### config.mk
export PLATFORM = ihp-sg13g2
export DESIGN_NAME = writeback_unit
export DESIGN_NICKNAME = d
export VERILOG_FILES = /design/src/rtl/cpu_types_pkg.sv /design/src/rtl/register_file.sv /design/src/rtl/writeback_unit.sv
export SDC_FILE = /design/constraint.sdc
export NUM_CORES = 2
export LEC_CHECK = 0
export ABC_AREA = 1
export BUFFER_PORTS_ARGS = -buffer_cell sg13g2_buf_2
export CELL_PAD_IN_SITES_DETAIL_PLACEMENT = 2
export CELL_PAD_IN_SITES_GLOBAL_PLACEMENT = 2
export CORE_UTILIZATION = 43
export DETAILED_ROUTE_END_ITERATION = 16
export PLACE_DENSITY_LB_ADDON = 0.1
export SYNTH_ARGS = -nofsm -noshare
export SYNTH_HDL_FRONTEND = slang
export SYNTH_SLANG_ARGS = --single-unit
### constraint.sdc
create_clock -name CLK -period 3.8 [get_ports CLK]
set_input_delay 0.38 -clock CLK [delete_from_list [all_inputs] [get_ports CLK]]
set_output_delay 0.38 -clock CLK [all_outputs]
set_load 0.02 [all_outputs]
### src/rtl/cpu_types_pkg.sv
// Shared CPU types: datapath words, register selects, instruction views
// and the writeback halt-state encoding.
package cpu_types_pkg;

  typedef logic [31:0] word_t;
  typedef logic [4:0]  regbits_t;

  typedef struct packed {
    logic [5:0] opcode;
    regbits_t   rs;
    regbits_t   rt;
    regbits_t   rd;
    logic [4:0] shamt;
    logic [5:0] funct;
  } r_t;

  typedef struct packed {
    logic [5:0]  opcode;
    regbits_t    rs;
    regbits_t    rt;
    logic [15:0] imm;
  } i_t;

  localparam regbits_t REG_RA = 5'd31;

  typedef enum logic {
    WB_RUN    = 1'b0,
    WB_HALTED = 1'b1
  } wb_state_t;

endpackage

### src/rtl/register_file.sv
// 32x32 register file, two async read ports, one write port; r0 hardwired 0.
// Define WB_BYPASS_EN to make reads of the register being written return the new data.
module register_file
  import cpu_types_pkg::*;
(
  input  logic     CLK,
  input  logic     nRST,
  input  logic     WEN,
  input  regbits_t wsel,
  input  word_t    wdat,
  input  regbits_t rsel1,
  input  regbits_t rsel2,
  output word_t    rdat1,
  output word_t    rdat2
);

  word_t regs_q [31:1];

  always_ff @(posedge CLK or negedge nRST) begin
    if (!nRST) begin
      for (int i = 1; i < 32; i++) regs_q[i] <= '0;
    end else if (WEN && (wsel != '0)) begin
      regs_q[wsel] <= wdat;
    end
  end

  function automatic word_t rd_port(input regbits_t sel);
    word_t v;
    if (sel == '0) v = '0;
`ifdef WB_BYPASS_EN
    else if (WEN && (sel == wsel)) v = wdat;
`endif
    else v = regs_q[sel];
    return v;
  endfunction

  assign rdat1 = rd_port(rsel1);
  assign rdat2 = rd_port(rsel2);

endmodule

### src/rtl/writeback_unit.sv
// Writeback stage: destination/data select, halt FSM, retire counter and register file.
// Write-first bypass in the register file is enabled by defining WB_BYPASS_EN.
module writeback_unit
  import cpu_types_pkg::*;
(
  input  logic     CLK,
  input  logic     nRST,
  input  word_t    instruction_in,
  input  word_t    pc4_in,
  input  word_t    outport_in,
  input  word_t    dload_in,
  input  logic     RegWrite_in,
  input  logic     MemtoReg_in,
  input  logic     RegDst_in,
  input  logic     jal_in,
  input  logic     halt_in,
  input  logic     wb_advance,
  input  regbits_t rsel1,
  input  regbits_t rsel2,
  output word_t    rdat1,
  output word_t    rdat2,
  output regbits_t wsel_out,
  output word_t    wdat_out,
  output logic     wen_out,
  output logic     halted,
  output word_t    retired
);

  wb_state_t state_q, state_d;
  word_t     retired_q, retired_d;
  r_t        instr_r;
  i_t        instr_i;

  assign instr_r = r_t'(instruction_in);
  assign instr_i = i_t'(instruction_in);

  assign wsel_out = jal_in    ? REG_RA     :
                    RegDst_in ? instr_r.rd : instr_i.rt;
  assign wdat_out = jal_in      ? pc4_in   :
                    MemtoReg_in ? dload_in : outport_in;

  // The halt instruction itself never writes, and nothing writes once halted.
  assign wen_out = RegWrite_in & (wsel_out != '0) & ~halted & ~halt_in;

  always_comb begin
    state_d   = state_q;
    retired_d = retired_q;
    if (state_q == WB_RUN) begin
      if (wb_advance && (instruction_in != '0)) retired_d = retired_q + 32'd1;
      if (halt_in) state_d = WB_HALTED;
    end
  end

  always_ff @(posedge CLK or negedge nRST) begin
    if (!nRST) begin
      state_q   <= WB_RUN;
      retired_q <= '0;
    end else begin
      state_q   <= state_d;
      retired_q <= retired_d;
    end
  end

  assign halted  = (state_q == WB_HALTED);
  assign retired = retired_q;

  register_file u_rf (
    .CLK   (CLK),
    .nRST  (nRST),
    .WEN   (wen_out),
    .wsel  (wsel_out),
    .wdat  (wdat_out),
    .rsel1 (rsel1),
    .rsel2 (rsel2),
    .rdat1 (rdat1),
    .rdat2 (rdat2)
  );

endmodule
==> flow_summary.json <==
{
  "p_int_mw": 21.4,
  "setup_tns_ps": 0,
  "slowest_stage": "buf_1",
  "path_class": "input port to output pin",
  "grt_overflow": 0,
  "cts_buffer_depth": 4,
  "fin_crit_sh": 0.856,
  "die_area_mm2": 0.282,
  "holdBufCountCts": 0,
  "fp.dieH_um": 531,
  "p_sw_frac": 0.198,
  "grt_pass1_wl_um": 556000,
  "utilization": 0.491,
  "ios": 281,
  "antenna_found_initial": 5,
  "final_layout_size_suffix_gt1_frac": 0.0699,
  "ir_drop_v": 0.00809,
  "route.detailed.drc": 0,
  "fmax_mhz": 307,
  "worstMarginPinSlew_ps": 1010,
  "synth-main-ff-cell": "dfrbpq_1",
  "pwr-share-clk": 0.397,
  "setup_violations": 0,
  "slew_violations": 0,
  "drv_cap": 0,
  "netlist.area_leader.share": 0.475,
  "detail_route.vias_per_cell": 7.23,
  "synth.most_common_cell": "o21ai_1",
  "power_switching_mw": 5.29,
  "cts_buffers": 178,
  "crit_path_frequent_cell": "buf_1",
  "violations": "max-fanout violations",
  "synthDistinctLibCells": 32,
  "synth_area_mm2": 0.106,
  "nFillCells": 15900,
  "cts_max_level": 5,
  "clock_skew_ps": 14.1,
  "seq_power_share": 0.524,
  "path_buf_inv": 9,
  "first_pass_iters": 5,
  "portBuffers": 280,
  "dp_hpwl_um": 308000,
  "yosys-top-cells-area": "dfrbpq_1, o21ai_1, nand2_1",
  "core_area_mm2": 0.243,
  "insertion_delay_ps": 430,
  "syn_to_final_growth_pct": 13.1,
  "cts_resized": 0,
  "power.density_mw_per_mm2": 224,
  "num_antenna_cells": 0,
  "num-nets-final": 8702,
  "synth_nets": 7745,
  "cp_max_fo": 8,
  "n_tap_cell": 0,
  "crit_path_start_kind": "input port",
  "synth_warnings": 1,
  "synth_commonest_cells": "o21ai_1, nand2_1, dfrbpq_1",
  "yosysTopAreaCell": "dfrbpq_1",
  "place_congestion": 0.529,
  "cp-end-kind": "output pin",
  "rsz0062_at_grt": "no",
  "syn_area_per_cell_um2": 13.9,
  "synth_cells": 7599,
  "combPwrFrac": 0.080,
  "ant_nets": 0,
  "p_leak_nw": 8170,
  "clkTransAtPathRegs_ps": 30,
  "initialDrtViolationCount": 4849,
  "status": "complete, but fails checks",
  "cts_tree": "done",
  "cts.sinks": 1025,
  "cts_root_buf": "buf_16",
  "crit_required_ps": 3420,
  "ys_seq_area_frac": 0.475,
  "placed_cell_area_mm2": 0.111,
  "cp_top_family": "buffers and inverters",
  "initial_utilization": 0.434,
  "die_width_um": 531,
  "final_cell_area_mm2": 0.120,
  "cts_setup_buffers": 0,
  "track_usage": 0.176,
  "max_slew_margin": 0.597,
  "total_power_mw": 26.7,
  "slowest_delay_ps": 270,
  "min_path_type": "input port to flip-flop",
  "path_cells": "buf_2, buf_1, buf_1, buf_1, buf_1, buf_1, buf_1, buf_1, a21oi_1, o21ai_1, nand3_1, a21o_1, a22oi_1, buf_2",
  "grt_max_degree": 17,
  "wl_um": 395000,
  "first_global_vias": 61900,
  "drv_fanout": 1,
  "ys_ff_latch": 1025,
  "wl_per_cell_um": 46.2,
  "hold_violations": 0,
  "crit_arrival_ps": 2870,
  "min_period_ps": 3250,
  "row_count": 130,
  "vias": 61900
}
path summary, 6_finish.rpt:
check	startpoint	end	slack [ps]	cells past startpoint
max	rsel2[2]	rdat2[26]	550	14
min	halt_in	halted	130	2
max reg2reg	retired[1]	retired[29]	980	12
min reg2reg	u_rf.regs_q[228]	u_rf.regs_q[228]	290	2
max in group asynchronous	nRST	u_rf.regs_q[985]	2210	6
min in group asynchronous	nRST	u_rf.regs_q[140]	490	2
per-layer routing:
metal   wire, µm  track usage  share of wire  up-vias
Metal2    194000        0.417           0.49    31100
Metal5       755     0.000818         0.0019        -
Metal4     22600       0.0118          0.057       48
Metal3    178000        0.285           0.45     2324
Metal1         -            -              -    28400
power by group through the flow:
stage / Combinational, mW / Sequential [mW] / Clock (mW)
floorplan: 0.968 / 14.1 / 0
global placement: 2.04 / 14.1 / 0
detailed placement: 2.08 / 14.1 / 0
CTS: 2.10 / 14.0 / 10.5
global route: 2.29 / 14.0 / 10.9
finish: 2.13 / 14.0 / 10.6
logic make-up (layout without fill, tap and decap cells):
kind of cell    after synthesis  in the layout  synth area share
buf+inv                    1537           2495             0.101
flops                      1025           1025             0.475
xor+xnor                     22             22           0.00302
compound gates             2973           2973             0.268
mux                          14             14           0.00240
simple gates               2028           2028             0.150
area by class of cell:
| class | instances | area [µm²] | area share |
|---|---|---|---|
| multi-input combinational | 5037 | 44800 | 0.375 |
| clock buffer | 180 | 8160 | 0.0683 |
| clock inverter | 1 | 5.44 | 0.0000455 |
| sequential | 1025 | 50200 | 0.420 |
| timing repair buffer | 1552 | 12200 | 0.102 |
| inverter | 762 | 4150 | 0.0347 |
flip-flops by register name (all words and copies together) (netlist names):
name	count
u_rf.regs_q	992
retired	32
halted	1
worst reg2reg max path, delay by kind of cell, from the launching register on:
kind          cells  stage delay, ps
flops             1             210
simple gates     12            2480
per-stage QoR:
step	std cells	hold slack (ps)	setup slack [ps]
after CTS	8557	18.4	619
after global routing	8557	28.0	407
after floorplan	7599	267	1880
final	8557	134	546
after detailed placement	8376	281	639
after global placement	8376	277	714
cells in the final DEF (no fill, tap or decap), drive strengths merged:
master	instances
or3	9
a221oi	175
and3	4
o21ai	1661
nor3	53
xnor2	12
nor2b	18
and2	33
nor4	1
a21o	47
nand2b	61
buf	1732
a22oi	147
or2	1
nand3	271
nor2	191
nand2	1331
mux2	14
inv	763
xor2	10
nand3b	18
a21oi	943
nand4	37
dfrbpq	1025
(Power assumes the default switching activity.)
